--- src/rtl/proc_control_unit.sv ---
// Control FSM for the 9-bit simple processor: holds IR and sequences
// mv/mvi/add/sub over T0..T3 by driving bus-source selects and load enables.
module proc_control_unit #(
    parameter int unsigned WIDTH = 9
) (
    input  logic             Clock,
    input  logic             Reset,
    input  logic             Run,
    input  logic [WIDTH-1:0] Din,
    output logic [9:0]       bus_sel,
    output logic [7:0]       Rin,
    output logic             IRin,
    output logic             Ain,
    output logic             Gin,
    output logic             AddSub,
    output logic             Done,
    output logic [1:0]       step,
    output logic [WIDTH-1:0] ir
);

    localparam int unsigned SEL_W = 10;
    localparam int unsigned REG_N = 8;

    localparam logic [2:0] OP_MV  = 3'b000;
    localparam logic [2:0] OP_MVI = 3'b001;
    localparam logic [2:0] OP_ADD = 3'b010;
    localparam logic [2:0] OP_SUB = 3'b011;

    localparam logic [SEL_W-1:0] SEL_GOUT   = SEL_W'(2);
    localparam logic [SEL_W-1:0] SEL_DINOUT = SEL_W'(1);

    typedef enum logic [1:0] {
        T0 = 2'd0,
        T1 = 2'd1,
        T2 = 2'd2,
        T3 = 2'd3
    } state_e;

    state_e           state_q, state_d;
    logic [WIDTH-1:0] ir_q, ir_d;

    logic [2:0] op, rx, ry;
    logic       is_addsub;

    assign op        = ir_q[8:6];
    assign rx        = ir_q[5:3];
    assign ry        = ir_q[2:0];
    assign is_addsub = (op == OP_ADD) || (op == OP_SUB);

    // R0out sits in the MSB of bus_sel, R7out just above Gout.
    function automatic logic [SEL_W-1:0] r_out(input logic [2:0] idx);
        return SEL_W'(10'b10_0000_0000) >> idx;
    endfunction

    function automatic logic [REG_N-1:0] r_in(input logic [2:0] idx);
        return REG_N'(1) << idx;
    endfunction

    always_ff @(posedge Clock) begin
        if (Reset) begin
            state_q <= T0;
            ir_q    <= '0;
        end else begin
            state_q <= state_d;
            ir_q    <= ir_d;
        end
    end

    always_comb begin
        state_d = state_q;
        ir_d    = ir_q;
        bus_sel = '0;
        Rin     = '0;
        IRin    = 1'b0;
        Ain     = 1'b0;
        Gin     = 1'b0;
        AddSub  = 1'b0;
        Done    = 1'b0;
        step    = state_q;
        ir      = ir_q;

        case (state_q)
            T0: begin
                IRin = Run;
                if (Run) begin
                    ir_d    = Din;
                    state_d = T1;
                end
            end
            T1: begin
                case (op)
                    OP_MV: begin
                        bus_sel = r_out(ry);
                        Rin     = r_in(rx);
                        Done    = 1'b1;
                        state_d = T0;
                    end
                    OP_MVI: begin
                        bus_sel = SEL_DINOUT;
                        Rin     = r_in(rx);
                        Done    = 1'b1;
                        state_d = T0;
                    end
                    OP_ADD, OP_SUB: begin
                        bus_sel = r_out(rx);
                        Ain     = 1'b1;
                        state_d = T2;
                    end
                    default: begin
                        Done    = 1'b1;
                        state_d = T0;
                    end
                endcase
            end
            T2: begin
                state_d = T0;
                if (is_addsub) begin
                    bus_sel = r_out(ry);
                    Gin     = 1'b1;
                    AddSub  = op[0];
                    state_d = T3;
                end
            end
            T3: begin
                state_d = T0;
                if (is_addsub) begin
                    bus_sel = SEL_GOUT;
                    Rin     = r_in(rx);
                    Done    = 1'b1;
                end
            end
            default: begin
                step    = 2'd0;
                state_d = T0;
            end
        endcase

        // Reset cycle silences every output, aborting any instruction in flight.
        if (Reset) begin
            bus_sel = '0;
            Rin     = '0;
            IRin    = 1'b0;
            Ain     = 1'b0;
            Gin     = 1'b0;
            AddSub  = 1'b0;
            Done    = 1'b0;
            step    = 2'd0;
            ir      = '0;
        end
    end

endmodule

--- config.mk ---
export PLATFORM = ihp-sg13g2
export DESIGN_NAME = proc_control_unit
export DESIGN_NICKNAME = d
export VERILOG_FILES = /design/src/rtl/proc_control_unit.sv
export SDC_FILE = /design/constraint.sdc
export NUM_CORES = 1
export LEC_CHECK = 0
export ABC_AREA = 0
export BUFFER_PORTS_ARGS = -buffer_cell sg13g2_buf_2
export CAP_MARGIN = 30
export CORE_UTILIZATION = 41
export DETAILED_ROUTE_END_ITERATION = 10
export PLACE_DENSITY = 0.7
export SLEW_MARGIN = 20
export SYNTH_ARGS = -nofsm -noshare
export SYNTH_HDL_FRONTEND = slang
export SYNTH_SLANG_ARGS = --single-unit
--- constraint.sdc ---
create_clock -name Clock -period 1.1 [get_ports Clock]
set_clock_uncertainty 0.1 [all_clocks]
set_input_delay 0.055 -clock Clock [delete_from_list [all_inputs] [get_ports Clock]]
set_output_delay 0.055 -clock Clock [all_outputs]
set_load 0.005 [all_outputs]
==> metrics.txt, run 1 <==
# TYPE chip_impl_metric gauge
chip_impl_metric{name="core_area",unit="µm²"} 3800
chip_impl_info{name="worstSetupPathType",value="reg -> out"} 1
chip_impl_metric{name="floorplan.die_area",unit="µm²"} 9640
chip_impl_metric{name="share_of_cells_above_drive_strength_1",unit=""} 0.369
chip_impl_metric{name="max_slew.worst_pin.slew",unit="ns"} 0.184
chip_impl_metric{name="clock_tree_sinks",unit=""} 11
chip_impl_metric{name="number_of_antenna_violations_at_the_first_check_in_global_routing",unit=""} 0
chip_impl_metric{name="power.density_cell_area",unit="nW/µm²"} 394
chip_impl_info{name="violations_in_the_final_reports",value="setup timing"} 1
chip_impl_metric{name="area_delta_synth_final",unit="%"} 53.0
chip_impl_info{name="run_status",value="finished, violations left"} 1
chip_impl_metric{name="portBuffers",unit=""} 45
chip_impl_metric{name="drt_iter0_markers",unit=""} 118
chip_impl_metric{name="place.detailed.instances",unit=""} 187
chip_impl_metric{name="setup_viol",unit=""} 6
chip_impl_metric{name="fanout_violations",unit=""} 0
chip_impl_metric{name="drt_drc",unit=""} 0
chip_impl_metric{name="die-width",unit="µm"} 98.2
chip_impl_info{name="cp-end-kind",value="primary output"} 1
chip_impl_info{name="netlist_top_cells_count",value="25 x inv_1, 12 x nand2_1, 11 x dfrbpq_1, 10 x a22oi_1, 9 x nand4_1"} 1
chip_impl_metric{name="largest_fanout_of_any_net_on_the_critical_path",unit=""} 8
chip_impl_info{name="synth_largest_area_cell",value="dfrbpq_1"} 1
chip_impl_metric{name="clkSlewWorstSetupHoldPaths",unit="ns"} 0.07
chip_impl_metric{name="timing.max_slew.rel_slack",unit=""} 0.927
chip_impl_metric{name="fp.dieH",unit="µm"} 98.2
chip_impl_metric{name="grt_first_pass_wirelength",unit="µm"} 7100
chip_impl_metric{name="vias_per_cell",unit=""} 5.32
chip_impl_metric{name="layout_setup_ws",unit="ns"} -0.0158
chip_impl_metric{name="synthDistinctLibCells",unit=""} 27
chip_impl_metric{name="fmax",unit="MHz"} 896
chip_impl_info{name="cp_cell_sequence",value="nor2_2 > buf_2 > nand4_1 > o21ai_1 > buf_2"} 1
chip_impl_metric{name="hpwlAfterDp",unit="µm"} 3490
chip_impl_metric{name="gpl.final_weighted_congestion",unit=""} 0.523
chip_impl_metric{name="tapcell_count",unit=""} 0
chip_impl_metric{name="worst_ir_drop_vdd",unit="mV"} 5.49
chip_impl_info{name="postSynth.topFlopCell",value="dfrbpq_1"} 1
chip_impl_metric{name="cts_made_buffers",unit=""} 3
chip_impl_metric{name="post_drt_wl_per_cell",unit="µm"} 21.7
chip_impl_metric{name="dr_total_vias",unit=""} 1155
chip_impl_metric{name="ys_ff_latch",unit=""} 11
chip_impl_metric{name="leakagePower",unit="nW"} 96.3
chip_impl_metric{name="htree_num_levels",unit=""} 1
chip_impl_metric{name="cts_buffer_depth",unit=""} 2
chip_impl_info{name="max_stage_delay_cell_worst_path",value="dfrbpq_2"} 1
chip_impl_metric{name="stdcell_count",unit=""} 217
chip_impl_metric{name="cpPeakStageDelay",unit="ns"} 0.25
chip_impl_metric{name="yosys_warnings",unit=""} 1
chip_impl_metric{name="drt_first_pass_iters",unit=""} 4
chip_impl_metric{name="pin_count",unit=""} 46
chip_impl_metric{name="final_util",unit=""} 0.658
chip_impl_metric{name="cp.required",unit="ns"} 0.94
chip_impl_metric{name="drtAntennaViolNets",unit=""} 0
chip_impl_metric{name="wirelength",unit="µm"} 4710
chip_impl_metric{name="antenna-diode-count",unit=""} 0
chip_impl_info{name="cts-root-buf",value="buf_2"} 1
chip_impl_metric{name="power_consumption",unit="W"} 0.000986
chip_impl_metric{name="postSynthAreaPerCell",unit="µm²"} 12.6
chip_impl_metric{name="via_count_of_the_first_global_routing_pass",unit=""} 1101
chip_impl_info{name="synth_most_common_cell",value="inv_1"} 1
chip_impl_metric{name="insertion_delay",unit="ns"} 0.17
chip_impl_info{name="hp-class",value="in -> reg"} 1
chip_impl_metric{name="syn-instance-count",unit=""} 130
chip_impl_info{name="crit_path_start_kind",value="register"} 1
chip_impl_metric{name="cp_data_arrival_time",unit="ns"} 0.96
chip_impl_metric{name="netlist.area_leader.share",unit=""} 0.329
chip_impl_metric{name="synth.cell_area",unit="µm²"} 1640
chip_impl_metric{name="floorplan.initialDensity",unit=""} 0.430
chip_impl_metric{name="finalMaxSlewViolations",unit=""} 0
chip_impl_metric{name="grt_max_degree",unit=""} 9
chip_impl_info{name="timing.critical_path.mode_cell",value="buf_2"} 1
chip_impl_metric{name="globalRouteTotalUtil",unit=""} 0.0670
chip_impl_metric{name="rows",unit=""} 16
chip_impl_metric{name="final.hold.worst_slack",unit="ns"} 0.0906
chip_impl_metric{name="maxCapViolations",unit=""} 0
chip_impl_metric{name="seq_area_frac_synth",unit=""} 0.329
chip_impl_metric{name="period_minus_slack",unit="ns"} 1.12
chip_impl_metric{name="globalRoute.totalOverflow",unit=""} 0
chip_impl_metric{name="final_min_period_over_clock_period",unit=""} 1.01
chip_impl_info{name="grt_setup_unrepaired",value="yes"} 1
chip_impl_info{name="cts_tree",value="done"} 1
chip_impl_metric{name="hold_fails_final_rpt",unit=""} 0
chip_impl_metric{name="fin_nets",unit=""} 230
chip_impl_info{name="synthTopCellsByArea",value="dfrbpq_1 33%, inv_1 8.3%, a22oi_1 6.6%"} 1
[final cells by class]
class                   instances  area (µm²)
clock buffers                   3        27.2
repair buffers                 78         773
clock inverters                 1        5.44
flip-flops and latches         11         552
inverters                      27         167
tie cells                      11        79.8
fillers                       215        1300
multi-input cells              86         900
[flip-flops by register name, indices dropped and copies added, names as in the netlist]
signal,count
ir_q,9
state_q,2
[where the power goes]
part	switching, W	total (W)	internal (W)
clock	0.0000889	0.000146	0.0000575
sequential	0.0000346	0.000617	0.000583
combinational	0.000109	0.000223	0.000114
total	0.000232	0.000986	0.000754
[cell usage in the layout (no fill, tap or decap)]
cell type and count:
a21oi_1 2, a22oi_1 10, and2_1 7, and3_1 1
and4_1 1, and4_2 1, buf_1 17, buf_2 50
buf_4 3, dfrbpq_1 4, dfrbpq_2 7, dlygate4sd3_1 11
inv_1 25, inv_2 1, inv_4 1, inv_8 1
nand2_1 12, nand2_2 1, nand2b_1 1, nand3_1 3
nand3b_1 4, nand4_1 9, nor2_1 5, nor2_2 2
nor2b_2 7, nor3_1 3, nor3_2 5, o21ai_1 8
or2_2 1, or4_1 1, tiehi 11, xnor2_1 2
[critical path: cells and delay by family (launching register included)]
kind / cells / cell delay, ns
AOI/OAI and AO/OA: 1 / 0.08
DFF: 1 / 0.25
and+or+nand+nor: 2 / 0.22
buffers and inverters: 2 / 0.23
[timing repair]
| item | CTS | global route |
|---|---|---|
| hold buffers | 11 | 0 |
| setup buffers | 4 | 12 |
| gates resized for setup | 11 | 13 |
| pin swaps | 4 | 19 |
| endpoints found under the hold margin | 11 | 0 |
| endpoints found under the setup margin | 18 | 19 |
[metal layers]
layer / GRT usage / vias up / wire (µm)
Metal2: 0.191 / 525 / 2760
Metal1: - / 602 / -
Metal3: 0.0901 / 28 / 1830
Metal5: 0 / - / 0
Metal4: 0 / 0 / 119
[final timing paths]
kind	start	to	slack, ns	cells past startpoint
max	ir_q[8]	bus_sel[3]	-0.02	5
min	Reset	ir_q[2]	0.09	4
max reg2reg	state_q[0]	ir_q[5]	0.05	5
min reg2reg	ir_q[6]	ir_q[6]	0.26	2
[cell families (layout without fill, tap and decap cells)]
kind of cell           count (synthesis)  in the layout  share of synthesized area
flip-flops                            11             11                      0.329
XOR/XNOR                               2              2                     0.0177
AND/OR/NAND/NOR                       64             64                      0.374
buffers and inverters                 32            109                      0.153
AO/OA/AOI/OAI                         20             20                      0.122
other                                  1             11                    0.00444
[metrics by stage]
step                      cell area [µm²]  setup TNS [ns]  setup slack [ns]
after detailed placement             2080               0            0.0190
final                                2500         -0.0353           -0.0158
after CTS                            2370         -0.0261           -0.0109
after global routing                 2500           -1.07            -0.112
after global placement               2080               0            0.0535
after floorplan                      1710               0             0.195
Power figures use the tool's default switching activity.
==> run 2: changes to the inputs <==
MAX_ROUTING_LAYER = Metal4   (was unset)
RECOVER_POWER = 25   (was unset)
SKIP_CTS_REPAIR_TIMING = 1   (was unset)
==> metrics.txt, run 2 (synthesis gave the netlist of run 1 again) <==
# TYPE chip_impl_metric gauge
chip_impl_info{name="grt_setup_unrepaired",value="yes"} 1
chip_impl_info{name="cts-root-buf",value="buf_2"} 1
chip_impl_info{name="cts_tree",value="done"} 1
chip_impl_info{name="largest-register",value="ir_q"} 1
chip_impl_metric{name="fanout_violations",unit=""} 0
chip_impl_info{name="worstSetupPathType",value="reg -> out"} 1
chip_impl_metric{name="drt_iter0_markers",unit=""} 108
chip_impl_metric{name="net-switching-power",unit="W"} 0.000232
chip_impl_metric{name="final.hold.worst_slack",unit="ns"} 0.0889
chip_impl_info{name="crit_path_start_kind",value="register"} 1
chip_impl_metric{name="hold_path_depth",unit=""} 4
chip_impl_metric{name="power.density_cell_area",unit="nW/µm²"} 395
chip_impl_metric{name="vias_per_cell",unit=""} 5.29
chip_impl_metric{name="fmax",unit="MHz"} 905
chip_impl_info{name="max_stage_delay_cell_worst_path",value="dfrbpq_2"} 1
chip_impl_metric{name="grt_max_degree",unit=""} 9
chip_impl_metric{name="htree_num_levels",unit=""} 1
chip_impl_metric{name="cts_made_buffers",unit=""} 3
chip_impl_metric{name="fp.dieH",unit="µm"} 98.2
chip_impl_metric{name="dr_total_vias",unit=""} 1126
chip_impl_metric{name="globalRouteTotalUtil",unit=""} 0.0868
chip_impl_metric{name="comb_power_share",unit=""} 0.230
chip_impl_metric{name="period_minus_slack",unit="ns"} 1.10
chip_impl_metric{name="wirelength",unit="µm"} 4770
chip_impl_metric{name="leakagePower",unit="nW"} 98.5
chip_impl_metric{name="swShare",unit=""} 0.234
chip_impl_info{name="mostFrequentLayoutCells",value="49 x buf_2, 25 x inv_1, 12 x nand2_1"} 1
chip_impl_metric{name="core_area",unit="µm²"} 3800
chip_impl_metric{name="reg2reg_depth",unit=""} 4
chip_impl_metric{name="hold_fails_final_rpt",unit=""} 0
chip_impl_metric{name="area_delta_synth_final",unit="%"} 53.2
chip_impl_metric{name="clkSlewWorstSetupHoldPaths",unit="ns"} 0.07
chip_impl_metric{name="pin_count",unit=""} 46
chip_impl_metric{name="gpl.final_weighted_congestion",unit=""} 0.652
chip_impl_metric{name="flop_pwr_share",unit=""} 0.624
chip_impl_metric{name="maxCapViolations",unit=""} 0
chip_impl_metric{name="hpwlAfterDp",unit="µm"} 3490
chip_impl_info{name="top_regs",value="ir_q (9), state_q (2)"} 1
chip_impl_metric{name="clock_tree_sinks",unit=""} 11
chip_impl_info{name="cp_cell_sequence",value="nor2b_2 > a22oi_1 > buf_4 > o21ai_1 > buf_2"} 1
chip_impl_metric{name="finalMaxSlewViolations",unit=""} 0
chip_impl_metric{name="cp.required",unit="ns"} 0.94
chip_impl_metric{name="number_of_antenna_violations_at_the_first_check_in_global_routing",unit=""} 0
chip_impl_metric{name="grt_first_pass_wirelength",unit="µm"} 6600
chip_impl_info{name="run_status",value="finished, violations left"} 1
chip_impl_metric{name="drt_first_pass_iters",unit=""} 4
chip_impl_metric{name="power_consumption",unit="W"} 0.000990
chip_impl_metric{name="layout_setup_ws",unit="ns"} -0.00448
chip_impl_metric{name="share_of_cells_above_drive_strength_1",unit=""} 0.385
chip_impl_metric{name="largest_fanout_of_any_net_on_the_critical_path",unit=""} 8
chip_impl_metric{name="cts_buffer_depth",unit=""} 2
chip_impl_metric{name="post_drt_wl_per_cell",unit="µm"} 22.4
chip_impl_metric{name="worst_ir_drop_vdd",unit="mV"} 4.45
chip_impl_metric{name="max_slew.worst_pin.slew",unit="ns"} 0.179
chip_impl_info{name="cp-end-kind",value="primary output"} 1
chip_impl_metric{name="floorplan.die_area",unit="µm²"} 9640
chip_impl_metric{name="internal_power",unit="W"} 0.000758
chip_impl_metric{name="insertion_delay",unit="ns"} 0.17
chip_impl_metric{name="fin_nets",unit=""} 226
chip_impl_metric{name="setup_viol",unit=""} 1
chip_impl_metric{name="cp_data_arrival_time",unit="ns"} 0.95
chip_impl_metric{name="via_count_of_the_first_global_routing_pass",unit=""} 1055
chip_impl_metric{name="antenna-diode-count",unit=""} 0
chip_impl_info{name="violations_in_the_final_reports",value="setup timing"} 1
chip_impl_metric{name="largest_register_ffs",unit=""} 9
chip_impl_metric{name="cpPeakStageDelay",unit="ns"} 0.26
chip_impl_metric{name="portBuffers",unit=""} 45
chip_impl_metric{name="rows",unit=""} 16
chip_impl_metric{name="tapcell_count",unit=""} 0
chip_impl_metric{name="globalRoute.totalOverflow",unit=""} 0
chip_impl_info{name="hp-class",value="in -> reg"} 1
chip_impl_metric{name="final_min_period_over_clock_period",unit=""} 1.00
chip_impl_metric{name="drt_drc",unit=""} 0
chip_impl_metric{name="timing.max_slew.rel_slack",unit=""} 0.929
chip_impl_metric{name="floorplan.initialDensity",unit=""} 0.430
chip_impl_metric{name="final_util",unit=""} 0.659
chip_impl_metric{name="drtAntennaViolNets",unit=""} 0
chip_impl_info{name="final_common_cell",value="buf_2"} 1
chip_impl_metric{name="die-width",unit="µm"} 98.2
chip_impl_metric{name="share_clk_of_total_power",unit=""} 0.146
-- run 2: changes by cell type in the layout (fill, tap and decap cells not counted), sizes merged --
cell	previous run	this run
buf	70	66
-- run 2: final cells by class --
cell class | instances | area, µm²
multi-input cells | 86 | 900
tie cells | 11 | 79.8
fillers | 210 | 1300
clock inverters | 1 | 5.44
flip-flops and latches | 11 | 552
clock buffers | 3 | 27.2
repair buffers | 74 | 773
inverters | 27 | 171
-- run 2: critical path, delay by kind of cell, from the launching register on --
kind,cells,cell delay (ns)
buffers and inverters,2,0.22
AND/OR/NAND/NOR,1,0.13
flip-flops,1,0.26
AO/OA/AOI/OAI,2,0.18
-- run 2: final timing paths --
kind | start | to | slack, ns
max | ir_q[7] | bus_sel[3] | -0.004
min | Reset | ir_q[7] | 0.09
max reg2reg | state_q[1] | ir_q[8] | 0.06
min reg2reg | ir_q[2] | ir_q[2] | 0.26
-- run 2: through the flow --
step	cells	TNS (ns)	instance area, µm²	worst slack (ns)
after CTS	191	-2.45	2120	-0.191
after detailed placement	187	0	2080	0.0190
after global placement	187	0	2080	0.0535
after global routing	213	-1.12	2510	-0.106
final	213	-0.00448	2510	-0.00448
after floorplan	140	0	1710	0.195
-- run 2: power groups by stage --
stage	Combinational (W)	Sequential [W]	Clock, W
2_1_floorplan	0.000114	0.000607	0
3_3_place_gp	0.000164	0.000616	0
3_5_place_dp	0.000168	0.000618	0
4_1_cts	0.000169	0.000607	0.000149
5_1_grt	0.000250	0.000622	0.000167
6_report	0.000228	0.000618	0.000145
-- run 2: metal layers --
layer / GRT usage / part of all wire / routed length (µm)
Metal4: 0 / 0.031 / 147
Metal5: - / 0 / 0
Metal2: 0.175 / 0.59 / 2830
Metal3: 0.0859 / 0.38 / 1790
==> run 3: changes to the inputs <==
CAP_MARGIN = 20   (was 30)
PLACE_DENSITY = 0.72   (was 0.7)
clock period = 1 ns   (was 1.1 ns; I/O delays follow)
==> metrics.txt, run 3 (synthesis gave the netlist of run 1 again) <==
# TYPE chip_impl_metric gauge
chip_impl_info{name="run_status",value="finished, violations left"} 1
chip_impl_info{name="violations_in_the_final_reports",value="setup timing"} 1
chip_impl_metric{name="gpl.final_weighted_congestion",unit=""} 0.687
chip_impl_metric{name="final.hold.worst_slack",unit="ns"} 0.0662
chip_impl_metric{name="grt_first_pass_wirelength",unit="µm"} 6290
chip_impl_metric{name="max_slew.worst_pin.slew",unit="ns"} 0.160
chip_impl_metric{name="pre_cts_slack",unit="ns"} -0.0464
chip_impl_metric{name="timing.max_slew.rel_slack",unit=""} 0.936
chip_impl_metric{name="htree_num_levels",unit=""} 1
chip_impl_metric{name="post_drt_wl_per_cell",unit="µm"} 21.4
chip_impl_metric{name="die-width",unit="µm"} 98.2
chip_impl_info{name="crit_path_start_kind",value="register"} 1
chip_impl_info{name="cp-end-kind",value="primary output"} 1
chip_impl_metric{name="cp.required",unit="ns"} 0.85
chip_impl_metric{name="grt_max_degree",unit=""} 9
chip_impl_metric{name="core_area",unit="µm²"} 3800
chip_impl_metric{name="reg2reg_depth",unit=""} 6
chip_impl_metric{name="swShare",unit=""} 0.239
chip_impl_metric{name="number_of_antenna_violations_at_the_first_check_in_global_routing",unit=""} 0
chip_impl_metric{name="internal_power",unit="W"} 0.000844
chip_impl_metric{name="share_of_cells_above_drive_strength_1",unit=""} 0.377
chip_impl_metric{name="leakagePower",unit="nW"} 91.9
chip_impl_metric{name="nFillCells",unit=""} 201
chip_impl_metric{name="setup_viol",unit=""} 29
chip_impl_metric{name="globalRouteTotalUtil",unit=""} 0.0810
chip_impl_metric{name="net-switching-power",unit="W"} 0.000265
chip_impl_info{name="hp-class",value="in -> reg"} 1
chip_impl_metric{name="fanout_violations",unit=""} 0
chip_impl_metric{name="flop_pwr_share",unit=""} 0.610
chip_impl_metric{name="clkSlewWorstSetupHoldPaths",unit="ns"} 0.08
chip_impl_metric{name="drt_first_pass_iters",unit=""} 4
chip_impl_metric{name="cts_buffer_depth",unit=""} 2
chip_impl_metric{name="layout_setup_ws",unit="ns"} -0.148
chip_impl_metric{name="worst_ir_drop_vdd",unit="mV"} 4.93
chip_impl_metric{name="hold_fails_final_rpt",unit=""} 0
chip_impl_metric{name="insertion_delay",unit="ns"} 0.17
chip_impl_metric{name="floorplan.initialDensity",unit=""} 0.430
chip_impl_metric{name="pin_count",unit=""} 46
chip_impl_info{name="worstSetupPathType",value="reg -> out"} 1
chip_impl_info{name="grt_setup_unrepaired",value="yes"} 1
chip_impl_metric{name="share_clk_of_total_power",unit=""} 0.147
chip_impl_metric{name="cp_data_arrival_time",unit="ns"} 1.00
chip_impl_metric{name="period_minus_slack",unit="ns"} 1.15
chip_impl_metric{name="portBuffers",unit=""} 45
chip_impl_info{name="largest-register",value="ir_q"} 1
chip_impl_metric{name="fp.dieH",unit="µm"} 98.2
chip_impl_metric{name="drt_iter0_markers",unit=""} 124
chip_impl_metric{name="maxCapViolations",unit=""} 0
chip_impl_info{name="top_layer_used",value="Metal4"} 1
chip_impl_metric{name="vias_per_cell",unit=""} 5.41
chip_impl_metric{name="wl_metal2",unit="µm"} 2670
chip_impl_metric{name="power.density_cell_area",unit="nW/µm²"} 420
chip_impl_metric{name="floorplan.die_area",unit="µm²"} 9640
chip_impl_metric{name="final_min_period_over_clock_period",unit=""} 1.15
chip_impl_metric{name="area_delta_synth_final",unit="%"} 61.3
chip_impl_info{name="worst_setup_path_startpoint",value="ir_q[7]"} 1
chip_impl_metric{name="via_count_of_the_first_global_routing_pass",unit=""} 1056
chip_impl_metric{name="tapcell_count",unit=""} 0
chip_impl_metric{name="finalMaxSlewViolations",unit=""} 0
chip_impl_metric{name="rows",unit=""} 16
chip_impl_metric{name="totalNegativeSetupSlack",unit="ns"} -2.54
chip_impl_metric{name="largest_fanout_of_any_net_on_the_critical_path",unit=""} 8
chip_impl_metric{name="largest_register_ffs",unit=""} 9
chip_impl_info{name="timing.hold.worst.start",value="Reset"} 1
chip_impl_metric{name="clock_tree_sinks",unit=""} 11
chip_impl_metric{name="wirelength",unit="µm"} 4770
chip_impl_metric{name="globalRoute.totalOverflow",unit=""} 0
chip_impl_metric{name="cts_made_buffers",unit=""} 3
chip_impl_metric{name="drtAntennaViolNets",unit=""} 0
chip_impl_info{name="final_common_cell",value="buf_2"} 1
chip_impl_metric{name="comb_power_share",unit=""} 0.243
chip_impl_info{name="cts-root-buf",value="buf_2"} 1
chip_impl_metric{name="hpwlAfterDp",unit="µm"} 3340
chip_impl_metric{name="dr_wl_metal4",unit="µm"} 204
chip_impl_metric{name="drt_drc",unit=""} 0
chip_impl_info{name="top_regs",value="ir_q (9), state_q (2)"} 1
chip_impl_info{name="reg2reg_from",value="state_q[1]"} 1
chip_impl_metric{name="dr_total_vias",unit=""} 1207
chip_impl_info{name="cts_tree",value="done"} 1
chip_impl_metric{name="fin_nets",unit=""} 236
chip_impl_info{name="mostFrequentLayoutCells",value="50 x buf_2, 24 x inv_1, 18 x buf_1"} 1
chip_impl_metric{name="antenna-diode-count",unit=""} 0
chip_impl_metric{name="routed_metal3_length",unit="µm"} 1890
chip_impl_metric{name="fmax",unit="MHz"} 871
chip_impl_metric{name="hold_path_depth",unit=""} 4
-- run 3: cell count changes in the layout (fill, tap and decap cells not counted), sizes merged --
cell  delta
buf     +10
-- run 3: layer usage --
metal,vias up,GRT usage
Metal3,40,0.0870
Metal4,0,0.00259
Metal2,551,0.151
Metal1,616,-
Metal5,-,-
-- run 3: cell type report --
cell class	count	area, µm²	area share
tie	11	79.8	0.0302
inverter	27	169	0.0639
timing repair buffer	84	907	0.344
multi-input combinational	86	902	0.342
clock inverter	1	5.44	0.00206
sequential	11	550	0.208
clock buffer	3	27.2	0.0103
-- run 3: path summary, 6_finish.rpt --
path / end / slack (ns)
max: bus_sel[2] / -0.15
min reg2reg: ir_q[1] / 0.27
min: ir_q[7] / 0.07
max reg2reg: ir_q[1] / -0.07
-- run 3: metrics by stage --
| step | std cells | power, W | cell area [µm²] | utilization |
|---|---|---|---|---|
| finish | 223 | 0.00111 | 2640 | 0.694 |
| floorplan | 140 | 0.000792 | 1710 | - |
| global route | 223 | 0.00116 | 2640 | 0.694 |
| detailed placement | 188 | 0.000872 | 2120 | 0.556 |
| CTS | 192 | 0.00103 | 2150 | 0.565 |
| global placement | 188 | 0.000864 | 2120 | 0.556 |
-- run 3: power by group through the flow --
stage | logic, W | registers (W) | clock network (W)
2_1_floorplan | 0.000125 | 0.000667 | 0
3_3_place_gp | 0.000188 | 0.000676 | 0
4_1_cts | 0.000194 | 0.000667 | 0.000165
5_1_grt | 0.000293 | 0.000680 | 0.000184
3_5_place_dp | 0.000193 | 0.000679 | 0
6_report | 0.000269 | 0.000676 | 0.000163
-- run 3: critical path, cell delays in order, from the launching register on --
cell	delay (ns)
dfrbpq_2	0.24
buf_1	0.08
nor2b_1	0.08
a22oi_1	0.10
buf_4	0.11
o21ai_1	0.10
buf_2	0.11
